==> src/rtl/bcd_word_builder_pkg.sv <==
// -----------------------------------------------------------------------------
// bcd_pkg
// Shared constants and types for the binary-to-packed-BCD word builder.
//   SIGN_POS / SIGN_NEG : sign-nibble codes understood by the display sign decoder
//   BLANK_NIBBLE        : nibble code the display renders as an unlit digit
//   MAX_UNSIGNED_BCD    : saturation value for six unsigned digits
//   MAX_SIGNED_BCD      : saturation value for the five magnitude digits
//   bcd_state_e         : converter FSM states
//   blank_leading()     : replaces leading zero digits with BLANK_NIBBLE
// -----------------------------------------------------------------------------
package bcd_pkg;

   localparam logic [3:0]  SIGN_POS         = 4'h0;
   localparam logic [3:0]  SIGN_NEG         = 4'h1;
   localparam logic [3:0]  BLANK_NIBBLE     = 4'hF;
   localparam logic [23:0] MAX_UNSIGNED_BCD = 24'h999999;
   localparam logic [19:0] MAX_SIGNED_BCD   = 20'h99999;

   typedef enum logic [0:0] {
      IDLE = 1'b0,
      CONV = 1'b1
   } bcd_state_e;

   // Walks from the leftmost digit towards the right, blanking zeros until
   // the first non-zero digit. Digit 6 ([3:0]) is never blanked so that a
   // zero result still shows "0". When skip_sign is set, [23:20] holds the
   // sign code and is left untouched.
   function automatic logic [23:0] blank_leading(input logic [23:0] word,
                                                 input logic        skip_sign);
      logic [23:0] res;
      logic        lead;
      res  = word;
      lead = 1'b1;
      for (int d = 5; d >= 1; d--) begin
         if ((d == 5) && skip_sign) begin
            lead = lead;
         end else if (lead && (word[4*d +: 4] == 4'h0)) begin
            res[4*d +: 4] = BLANK_NIBBLE;
         end else begin
            lead = 1'b0;
         end
      end
      return res;
   endfunction

endpackage

==> src/rtl/bcd_word_builder_if.sv <==
// -----------------------------------------------------------------------------
// bcd_word_builder_if
// Request/result bundle between the result registers and the BCD converter.
//   start       : request a conversion (master -> slave)
//   value       : binary operand, WIDTH bits (master -> slave)
//   signed_mode : 1 = two's complement operand with sign nibble (master -> slave)
//   busy        : conversion in progress (slave -> master)
//   done        : one-cycle pulse when bcd_word updates (slave -> master)
//   overflow    : magnitude saturated, valid with done (slave -> master)
//   bcd_word    : packed six-nibble result (slave -> master)
// -----------------------------------------------------------------------------
interface bcd_word_builder_if #(
   parameter int WIDTH = 20
);
   logic             start;
   logic [WIDTH-1:0] value;
   logic             signed_mode;
   logic             busy;
   logic             done;
   logic             overflow;
   logic [23:0]      bcd_word;

   modport master (
      output start, value, signed_mode,
      input  busy, done, overflow, bcd_word
   );

   modport slave (
      input  start, value, signed_mode,
      output busy, done, overflow, bcd_word
   );
endinterface

==> src/rtl/bcd_word_builder_add3.sv <==
// -----------------------------------------------------------------------------
// bcd_add3
// Double-dabble digit corrector: adds 3 to a BCD nibble holding 5..9 so that
// the following left shift carries correctly into the next decimal digit.
//   din  : nibble before correction
//   dout : corrected nibble
// -----------------------------------------------------------------------------
module bcd_add3 (
   input  logic [3:0] din,
   output logic [3:0] dout
);

   // Conditional +3 correction
   always_comb begin
      dout = din;
      if (din >= 4'd5) begin
         dout = din + 4'd3;
      end else begin
         dout = din;
      end
   end

endmodule

==> src/rtl/bcd_word_builder.sv <==
// -----------------------------------------------------------------------------
// bcd_word_builder
// Sequential binary-to-packed-BCD converter (shift-and-add-3, one bit per
// clock) producing the 24-bit operand word for the six-digit display path.
//   clk   : system clock, rising edge
//   rst_n : asynchronous active-low reset
//   bus   : bcd_word_builder_if.slave (start/value/signed_mode in,
//           busy/done/overflow/bcd_word out)
// A conversion accepted at edge k updates bcd_word at edge k+WIDTH, with done
// high for the following cycle. Signed mode places a sign code in [23:20] and
// five magnitude digits below it; out-of-range magnitudes saturate to all 9s.
// Optional feature macro: BCD_LEADING_BLANK_EN -- when defined, leading zero
// digits of the result are replaced by BLANK_NIBBLE (sign nibble and last
// digit excepted).
// -----------------------------------------------------------------------------
module bcd_word_builder
   import bcd_pkg::*;
#(
   parameter int WIDTH = 20
) (
   input  logic                clk,
   input  logic                rst_n,
   bcd_word_builder_if.slave   bus
);

   localparam int CNT_W = $clog2(WIDTH + 1);

   bcd_state_e        state_r;
   bcd_state_e        state_s;
   logic              load_s;
   logic              finish_s;

   logic [27:0]       acc_r;
   logic [WIDTH-1:0]  mag_r;
   logic [CNT_W-1:0]  cnt_r;
   logic              neg_r;
   logic              sgn_mode_r;
   logic              sticky_r;

   logic              busy_r;
   logic              done_r;
   logic              overflow_r;
   logic [23:0]       bcd_word_r;

   logic [WIDTH-1:0]  mag_s;
   logic              neg_s;
   logic [27:0]       corr_s;
   logic [27:0]       shift_acc_s;
   logic [WIDTH-1:0]  shift_mag_s;
   logic              sticky_s;
   logic [23:0]       fmt_word_s;
   logic              fmt_ovf_s;

   // Seven digit correctors cover the whole 28-bit accumulator
   for (genvar g = 0; g < 7; g++) begin : g_add3
      bcd_add3 u_add3 (
         .din  (acc_r[4*g +: 4]),
         .dout (corr_s[4*g +: 4])
      );
   end

   // Operand magnitude. Negation in WIDTH bits read as unsigned is exact even
   // for the most-negative input (2^(WIDTH-1) fits in WIDTH unsigned bits).
   always_comb begin
      neg_s = bus.signed_mode & bus.value[WIDTH-1];
      mag_s = bus.value;
      if (neg_s) begin
         mag_s = (~bus.value) + {{(WIDTH-1){1'b0}}, 1'b1};
      end else begin
         mag_s = bus.value;
      end
   end

   // One double-dabble step. A bit leaving the top of the accumulator (only
   // possible for wide operands) is remembered so the result saturates.
   always_comb begin
      shift_acc_s = {corr_s[26:0], mag_r[WIDTH-1]};
      shift_mag_s = {mag_r[WIDTH-2:0], 1'b0};
      sticky_s    = sticky_r | corr_s[27];
   end

   // Result formatting applied to the final shift
   always_comb begin
      fmt_word_s = 24'h000000;
      fmt_ovf_s  = 1'b0;
      if (!sgn_mode_r) begin
         fmt_ovf_s = sticky_s | (shift_acc_s[27:24] != 4'h0);
         if (fmt_ovf_s) begin
            fmt_word_s = MAX_UNSIGNED_BCD;
         end else begin
            fmt_word_s = shift_acc_s[23:0];
         end
      end else begin
         fmt_ovf_s = sticky_s | (shift_acc_s[27:20] != 8'h00);
         if (fmt_ovf_s) begin
            fmt_word_s = {(neg_r ? SIGN_NEG : SIGN_POS), MAX_SIGNED_BCD};
         end else begin
            fmt_word_s = {(neg_r ? SIGN_NEG : SIGN_POS), shift_acc_s[19:0]};
         end
      end
`ifdef BCD_LEADING_BLANK_EN
      fmt_word_s = blank_leading(fmt_word_s, sgn_mode_r);
`else
      fmt_word_s = fmt_word_s;
`endif
   end

   // FSM state register
   always_ff @(posedge clk or negedge rst_n) begin
      if (!rst_n) begin
         state_r <= IDLE;
      end else begin
         state_r <= state_s;
      end
   end

   // FSM next-state and control strobes
   always_comb begin
      state_s  = state_r;
      load_s   = 1'b0;
      finish_s = 1'b0;
      case (state_r)
         IDLE: begin
            if (bus.start) begin
               load_s  = 1'b1;
               state_s = CONV;
            end else begin
               state_s = IDLE;
            end
         end
         CONV: begin
            if (cnt_r == CNT_W'(1)) begin
               finish_s = 1'b1;
               state_s  = IDLE;
            end else begin
               state_s  = CONV;
            end
         end
         default: begin
            state_s = IDLE;
         end
      endcase
   end

   // Datapath and registered outputs
   always_ff @(posedge clk or negedge rst_n) begin
      if (!rst_n) begin
         acc_r      <= 28'h0000000;
         mag_r      <= '0;
         cnt_r      <= '0;
         neg_r      <= 1'b0;
         sgn_mode_r <= 1'b0;
         sticky_r   <= 1'b0;
         busy_r     <= 1'b0;
         done_r     <= 1'b0;
         overflow_r <= 1'b0;
         bcd_word_r <= 24'h000000;
      end else begin
         done_r <= 1'b0;
         if (load_s) begin
            acc_r      <= 28'h0000000;
            mag_r      <= mag_s;
            cnt_r      <= CNT_W'(WIDTH);
            neg_r      <= neg_s;
            sgn_mode_r <= bus.signed_mode;
            sticky_r   <= 1'b0;
            busy_r     <= 1'b1;
         end else if (state_r == CONV) begin
            acc_r    <= shift_acc_s;
            mag_r    <= shift_mag_s;
            cnt_r    <= cnt_r - CNT_W'(1);
            sticky_r <= sticky_s;
            if (finish_s) begin
               bcd_word_r <= fmt_word_s;
               overflow_r <= fmt_ovf_s;
               done_r     <= 1'b1;
               busy_r     <= 1'b0;
            end
         end
      end
   end

   assign bus.busy     = busy_r;
   assign bus.done     = done_r;
   assign bus.overflow = overflow_r;
   assign bus.bcd_word = bcd_word_r;

endmodule

==> src/flat_wrapper.sv <==
// flat-port wrapper written by rule: the top's interface ports become plain ports
module bcd_word_builder_flat import bcd_pkg::*;
#(
   parameter int WIDTH = 20
)
  (clk, rst_n, bus_start, bus_value, bus_signed_mode, bus_busy, bus_done, bus_overflow, bus_bcd_word);
  bcd_word_builder_if #(.WIDTH(WIDTH)) bus_i ();
  input  logic clk;
  input  logic rst_n;
  input wire logic [$bits(bus_i.start)-1:0] bus_start;
  input wire logic [$bits(bus_i.value)-1:0] bus_value;
  input wire logic [$bits(bus_i.signed_mode)-1:0] bus_signed_mode;
  output wire logic [$bits(bus_i.busy)-1:0] bus_busy;
  output wire logic [$bits(bus_i.done)-1:0] bus_done;
  output wire logic [$bits(bus_i.overflow)-1:0] bus_overflow;
  output wire logic [$bits(bus_i.bcd_word)-1:0] bus_bcd_word;
  assign bus_i.start = bus_start;
  assign bus_i.value = bus_value;
  assign bus_i.signed_mode = bus_signed_mode;
  assign bus_busy = bus_i.busy;
  assign bus_done = bus_i.done;
  assign bus_overflow = bus_i.overflow;
  assign bus_bcd_word = bus_i.bcd_word;
  bcd_word_builder #(.WIDTH(WIDTH)) u_core (.clk(clk), .rst_n(rst_n), .bus(bus_i));
endmodule
==> config.mk <==
export PLATFORM = ihp-sg13g2
export DESIGN_NAME = bcd_word_builder_flat
export DESIGN_NICKNAME = d
export VERILOG_FILES = /design/src/rtl/bcd_word_builder_pkg.sv /design/src/rtl/bcd_word_builder_if.sv /design/src/rtl/bcd_word_builder_add3.sv /design/src/rtl/bcd_word_builder.sv /design/src/flat_wrapper.sv
export SDC_FILE = /design/constraint.sdc
export NUM_CORES = 1
export LEC_CHECK = 0
export BUFFER_PORTS_ARGS = -buffer_cell sg13g2_buf_2
export CAP_MARGIN = 20
export CORE_ASPECT_RATIO = 0.75
export CORE_MARGIN = 25
export CORE_UTILIZATION = 64
export DETAILED_ROUTE_END_ITERATION = 10
export HOLD_SLACK_MARGIN = 0.12
export PLACE_DENSITY = 0.94
export SLEW_MARGIN = 20
export SYNTH_ARGS = -nofsm -noshare
export SYNTH_HDL_FRONTEND = slang
export SYNTH_SLANG_ARGS = --single-unit
==> constraint.sdc <==
create_clock -name clk -period 3 [get_ports clk]
set_input_delay 0.6 -clock clk [delete_from_list [all_inputs] [get_ports clk]]
set_output_delay 0.6 -clock clk [all_outputs]
set_load 0.03 [all_outputs]
==> out/qor.txt, run 1 <==
outcome -> finished, violations left
violated checks -> max-fanout violations
normalized max-slew margin -> 0.8676
Post-CTS Setup Bufs -> 0
pin count of the biggest net entering global routing -> 17
Worst Path Arrival -> 1.74 ns
Pwr Total -> 0.004146 W
DRC -> 0
RSZ-0062 raised after global routing -> no
max_cap viols -> 0
sequential share of the synthesized area -> 0.4912
CP Class -> flop to flop
top-count cell post-synth -> o21ai_1
pre-CTS setup slack -> 1.198 ns
Synth warnings -> 1
Yosys top cell by area -> dfrbpq_1
Final HPWL DP -> 11.84 mm
Avg Synthesized Cell Area -> 15.75 µm²
first-pass GRT wire length -> 25.60 mm
Worst setup EP type -> flop
clock skew after layout -> 0.004851 ns
Initial DRC Count -> 415
max-fanout violation count -> 1
TritonCTS Buffers -> 17
final worst setup slack -> 1.453 ns
Final Hold Viols -> 0
setup TNS -> 0 ns
count of input and output buffers -> 50
Top FF cell, synth -> dfrbpq_1
non-filler cells, final -> 618
CTS tree -> built
root buf cell -> buf_4
vias -> 4138
overall routing resource usage -> 0.07946
Power Dens Cells -> 453.9 nW/µm²
Avg WL per Cell -> 25.40 µm
Starting Density -> 0.6742
min-delay worst type -> flop to flop
top-area cell type share of the netlist area -> 0.4912
Longest Clk Path Bufs -> 2
DP Cell Count -> 589
Yosys cell types -> 30
row count -> 25
CP Max Fanout -> 8
n_taps -> 0
core area -> 12430 µm²
Area Growth Syn to Fin -> 9.008%
total grt overflow -> 0
number of fill cells in the layout -> 542
fmax -> 0.6466 GHz
die extent in x -> 182.1 µm
pins over their slew limit -> 0
final setup vio count -> 0
diode count -> 0
fin nets -> 632
Resized Gates After CTS -> 0
Required @ worst endpoint -> 3.19 ns
CP startpoint kind -> flop
Total Wirelength -> 15.70 mm
IO Count -> 51
Vias/cell -> 6.696
commonest cells in the netlist -> o21ai_1, dfrbpq_1, nand2_1, inv_1, nand3_1
drt pass-1 iters -> 5
Post-Syn Area -> 8379 µm²
share of cells above drive strength 1 -> 0.1165
GPL Wtd Cong -> 0.5108
Synth area leaders -> dfrbpq_1, o21ai_1, nand2_1
post-route ant nets -> 0
number of global-route vias before repair -> 4093
Leak Pwr -> 263.6 nW
worst slew pin tran -> 0.3320 ns
Synth Net Count -> 556
CTS Sinks -> 84
die area -> 27150 µm²
depth of the CTS H-tree -> 4
post-synthesis register bit count -> 84
peak supply drop -> 0.005558 V
initial antenna violation count -> 0
CTS Hold Bufs -> 0
clock-pin slew on the worst setup and hold paths -> 0.04 ns
Die Span Y -> 149.1 µm
flop2flop setup slack -> 1.45 ns
Final Util -> 0.7349
Final period util -> 0.5155
Syn Inst Count -> 532
Clock Latency Late Sink -> 0.33 ns
post-route minimum period -> 1.547 ns
where the power goes:
part,internal (W),switching (W)
sequential,0.00207,0.000232
clock,0.000414,0.000297
combinational,0.000434,0.000695
total,0.00292,0.00122
registers in the layout, indices dropped and copies added (netlist names):
signal,flops
u_core.acc_r,28
u_core.bus.bcd_word,24
u_core.bus.busy,1
u_core.bus.done,1
u_core.bus.overflow,1
u_core.cnt_r,5
u_core.mag_r,20
u_core.neg_r,1
u_core.sgn_mode_r,1
u_core.state_r,1
u_core.sticky_r,1
through the flow:
step / hold WS (ns) / area (µm²)
after floorplan: 0.2626 / 8379
after global placement: 0.2699 / 8676
after detailed placement: 0.2753 / 8676
after CTS: 0.2851 / 9134
after global routing: 0.3081 / 9134
final: 0.2869 / 9134
final cells by class:
cell class | count | area, µm² | area share
flip-flops and latches | 84 | 4115 | 0.4505
multi-input cells | 360 | 3493 | 0.3824
repair buffers | 104 | 845.5 | 0.09257
clock buffers | 17 | 391.9 | 0.04291
inverters | 41 | 223.2 | 0.02443
clock inverters | 12 | 65.32 | 0.007151
metal layers:
layer	wire length (µm)	GRT usage	vias up
Metal4	970	0.003021	5
Metal1	-	-	2053
Metal5	39	0	-
Metal2	7963	0.2067	1882
Metal3	6722	0.1194	198
final timing paths:
| check | startpoint | endpoint | depth (start not counted) |
|---|---|---|---|
| min in group asynchronous | rst_n | u_core.bus.bcd_word[19]$_DFFE_PN0P_ | 1 |
| setup / recovery | u_core.acc_r[22]$_DFFE_PN0P_ | u_core.bus.bcd_word[8]$_DFFE_PN0P_ | 7 |
| hold / removal | u_core.bus.bcd_word[13]$_DFFE_PN0P_ | u_core.bus.bcd_word[13]$_DFFE_PN0P_ | 2 |
| hold reg to reg | u_core.bus.bcd_word[13]$_DFFE_PN0P_ | u_core.bus.bcd_word[13]$_DFFE_PN0P_ | 2 |
| setup reg to reg | u_core.acc_r[22]$_DFFE_PN0P_ | u_core.bus.bcd_word[8]$_DFFE_PN0P_ | 7 |
| max in group asynchronous | rst_n | u_core.mag_r[11]$_DFFE_PN0P_ | 4 |
worst max-delay path, stage by stage (launching register included):
cell and delay [ns]:
dfrbpq_1 0.23, buf_1 0.15, nand3_1 0.14, o21ai_1 0.08, a21oi_1 0.12, nor4_2 0.31, buf_1 0.26, a22oi_1 0.11
placed cells by master (no fill, tap or decap), drive strengths merged:
cell	count
buf	121
o21ai	90
dfrbpq	84
inv	53
nand2	50
nand3	32
a22oi	29
nor3	26
nor2	25
a21oi	24
a21o	13
xnor2	12
xor2	11
nor4	8
nor2b	7
nand2b	6
and2	6
or2	4
nand3b	4
and3	3
nand4	3
or4	2
or3	2
mux2	2
a221oi	1
cell families after synthesis:
family	share of synthesized area
and+or+nand+nor	0.1902
buffers and inverters	0.09204
xor gates and xnor gates	0.03985
AOI/OAI and AO/OA	0.1824
muxes	0.004331
DFF	0.4912
Note: power is estimated with default switching activity, not from simulation.
==> inputs of run 2 (changes only) <==
--- a/config.mk
+++ b/config.mk
@@ -9,10 +9,10 @@
 export CAP_MARGIN = 20
 export CORE_ASPECT_RATIO = 0.75
 export CORE_MARGIN = 25
-export CORE_UTILIZATION = 64
+export CORE_UTILIZATION = 53
 export DETAILED_ROUTE_END_ITERATION = 10
 export HOLD_SLACK_MARGIN = 0.12
-export PLACE_DENSITY = 0.94
+export PLACE_DENSITY = 0.84
 export SLEW_MARGIN = 20
 export SYNTH_ARGS = -nofsm -noshare
 export SYNTH_HDL_FRONTEND = slang
==> constraint.sdc (replaced) <==
create_clock -name clk -period 1.3 [get_ports clk]
set_input_delay 0.26 -clock clk [delete_from_list [all_inputs] [get_ports clk]]
set_output_delay 0.26 -clock clk [all_outputs]
set_load 0.03 [all_outputs]
==> out/qor.txt, run 2 (synthesis results as in run 1) <==
outcome -> finished, violations left
violated checks -> max-fanout violations
post-route ant nets -> 0 (unchanged)
fmax -> 0.8245 GHz (+28%)
final setup vio count -> 0 (unchanged)
max-fanout violation count -> 1 (unchanged)
number of fill cells in the layout -> 758 (+40%)
peak supply drop -> 0.009486 V (+71%)
Power Dens Cells -> 1099 nW/µm² (+140%)
normalized max-slew margin -> 0.8908 (+0.02317)
CTS Sinks -> 84 (unchanged)
CTS tree -> built
die extent in x -> 195.2 µm (+7.2%)
post-route minimum period -> 1.213 ns (-0.3337 ns)
number of flip-flops in the largest register -> 28 (unchanged)
Area Growth Syn to Fin -> 16.00%
CP Class -> flop to flop
Die Span Y -> 158.9 µm (+6.6%)
pre-CTS setup slack -> 0.01915 ns (-1.179 ns)
min-delay worst type -> primary input to flop
CP startpoint kind -> flop
Final HPWL DP -> 12.03 mm (+1.6%)
clock skew after layout -> 0.005941 ns (+0.001090 ns)
r2r startpoint -> u_core.cnt_r[1]$_DFFE_PN0P_
routed length on Metal2 -> 8.280 mm (+4.0%)
Pwr Total -> 0.01068 W (+160%)
fin nets -> 660 (+4.4%)
DRC -> 0 (unchanged)
depth of the CTS H-tree -> 4 (unchanged)
pins over their slew limit -> 0 (unchanged)
count of input and output buffers -> 50 (unchanged)
worst reg-to-reg path cell count -> 6 (-1)
R2R Path End -> u_core.bus.bcd_word[6]$_DFFE_PN0P_
Required @ worst endpoint -> 1.48 ns (-1.71 ns)
n_taps -> 0 (unchanged)
max_cap viols -> 0 (unchanged)
TritonCTS Buffers -> 17 (unchanged)
total grt overflow -> 0 (unchanged)
number of global-route vias before repair -> 4147 (+1.3%)
hold path depth -> 3 (+1)
Avg WL per Cell -> 24.74 µm (-2.6%)
worst slew pin tran -> 0.2739 ns (-0.05811 ns)
Final period util -> 0.9330 (+0.4175)
WHS Endpoint -> u_core.mag_r[16]$_DFFE_PN0P_
initial antenna violation count -> 0 (unchanged)
die area -> 31010 µm² (+14%)
most flop-heavy register -> u_core.acc_r
most common cell after layout, fill and taps aside -> o21ai_1
Worst setup EP type -> flop
core area -> 15290 µm² (+23%)
Vias/cell -> 6.361 (-5.0%)
diode count -> 0 (unchanged)
CTS Hold Bufs -> 0 (unchanged)
Metal3 wire length -> 7.207 mm (+7.2%)
Starting Density -> 0.5479 (-0.1262)
Clock Latency Late Sink -> 0.30 ns (-0.03 ns)
overall routing resource usage -> 0.06979 (-0.009667)
most frequent cells in the layout -> o21ai_1, dfrbpq_1, buf_1, buf_2, inv_1
final worst setup slack -> 0.08709 ns (-1.366 ns)
Longest Clk Path Bufs -> 2 (unchanged)
clock-pin slew on the worst setup and hold paths -> 0.03 ns (about the same)
flop2flop setup slack -> 0.09 ns (-1.37 ns)
row count -> 28 (+12%)
routed wl Metal4 -> 497 µm (-49%)
vias -> 4109 (-0.70%)
Initial DRC Count -> 383 (-7.7%)
RSZ-0062 raised after global routing -> no
pin count of the biggest net entering global routing -> 17 (unchanged)
CP Max Fanout -> 8 (unchanged)
Worst Path Arrival -> 1.40 ns (-0.34 ns)
first-pass GRT wire length -> 25.88 mm (+1.1%)
share of cells above drive strength 1 -> 0.1331 (+0.01662)
Leak Pwr -> 412.5 nW (+57%)
setup TNS -> 0 ns (unchanged)
IO Count -> 51 (unchanged)
drt pass-1 iters -> 4 (-1)
Final Hold Viols -> 0 (unchanged)
Total Wirelength -> 15.98 mm (+1.8%)
root buf cell -> buf_8
source of the worst hold timing path -> bus_value[16]
GPL Wtd Cong -> 0.5333 (+4.4%)
## run 2: changes by cell type in the layout (fill, tap and decap cells not counted)
| cell | delta |
|---|---|
| buf_1 | +17 |
| buf_16 | +16 |
| buf_8 | -15 |
| buf_2 | +11 |
| dfrbpq_1 | -3 |
| dfrbpq_2 | +3 |
| buf_4 | -1 |
## run 2: area by class of cell
| cell class | instances | area [µm²] | area share |
|---|---|---|---|
| multi-input combinational | 360 | 3493 | 0.3593 |
| timing repair buffer | 132 | 1069 | 0.1099 |
| sequential | 84 | 4121 | 0.4239 |
| clock buffer | 17 | 749.3 | 0.07710 |
| inverter | 41 | 223.2 | 0.02296 |
| clock inverter | 12 | 65.32 | 0.006720 |
## run 2: power breakdown
part           switching [W]  internal, W
Combinational        0.00163      0.00106
Clock               0.000842      0.00187
Sequential          0.000484      0.00480
Total                0.00296      0.00772
## run 2: worst max path at each step
stage / start / end / cells past startpoint
floorplan: bus_value[0] / u_core.mag_r[17]$_DFFE_PN0P_ / 7
global placement: bus_value[4] / u_core.mag_r[17]$_DFFE_PN0P_ / 7
detailed placement: bus_value[4] / u_core.mag_r[17]$_DFFE_PN0P_ / 7
CTS: u_core.acc_r[21]$_DFFE_PN0P_ / u_core.bus.bcd_word[0]$_DFFE_PN0P_ / 7
global route: u_core.acc_r[17]$_DFFE_PN0P_ / u_core.bus.bcd_word[0]$_DFFE_PN0P_ / 7
finish: u_core.cnt_r[1]$_DFFE_PN0P_ / u_core.bus.bcd_word[6]$_DFFE_PN0P_ / 6
## run 2: what timing repair did
action                     in CTS  in global routing
setup buffers                   0                 10
setup endpoints to repair       0                  9
gates resized for setup         0                  4
## run 2: per-stage QoR
stage | utilization | hold WS, ns | std cells | cell area, µm²
after floorplan | - | 0.2626 | 532 | 8379
after global placement | 0.5776 | 0.2717 | 608 | 8833
after detailed placement | 0.5776 | 0.2751 | 608 | 8833
after CTS | 0.6309 | 0.1709 | 637 | 9647
after global routing | 0.6356 | 0.1695 | 646 | 9720
final | 0.6356 | 0.1810 | 646 | 9720
## run 2: critical path, cell delays in order, from the launching register on
cell and delay (ns):
dfrbpq_1 0.21, nor4_2 0.14, nand3_1 0.18, buf_1 0.19, buf_1 0.17, and2_1 0.12
a21o_1 0.10
## run 2: per-layer routing
layer	part of all wire	vias to the layer above	track usage
Metal5	0	-	0
Metal4	0.031	0	0
Metal2	0.52	1879	0.1719
Metal3	0.45	123	0.1135
Metal1	-	2107	-
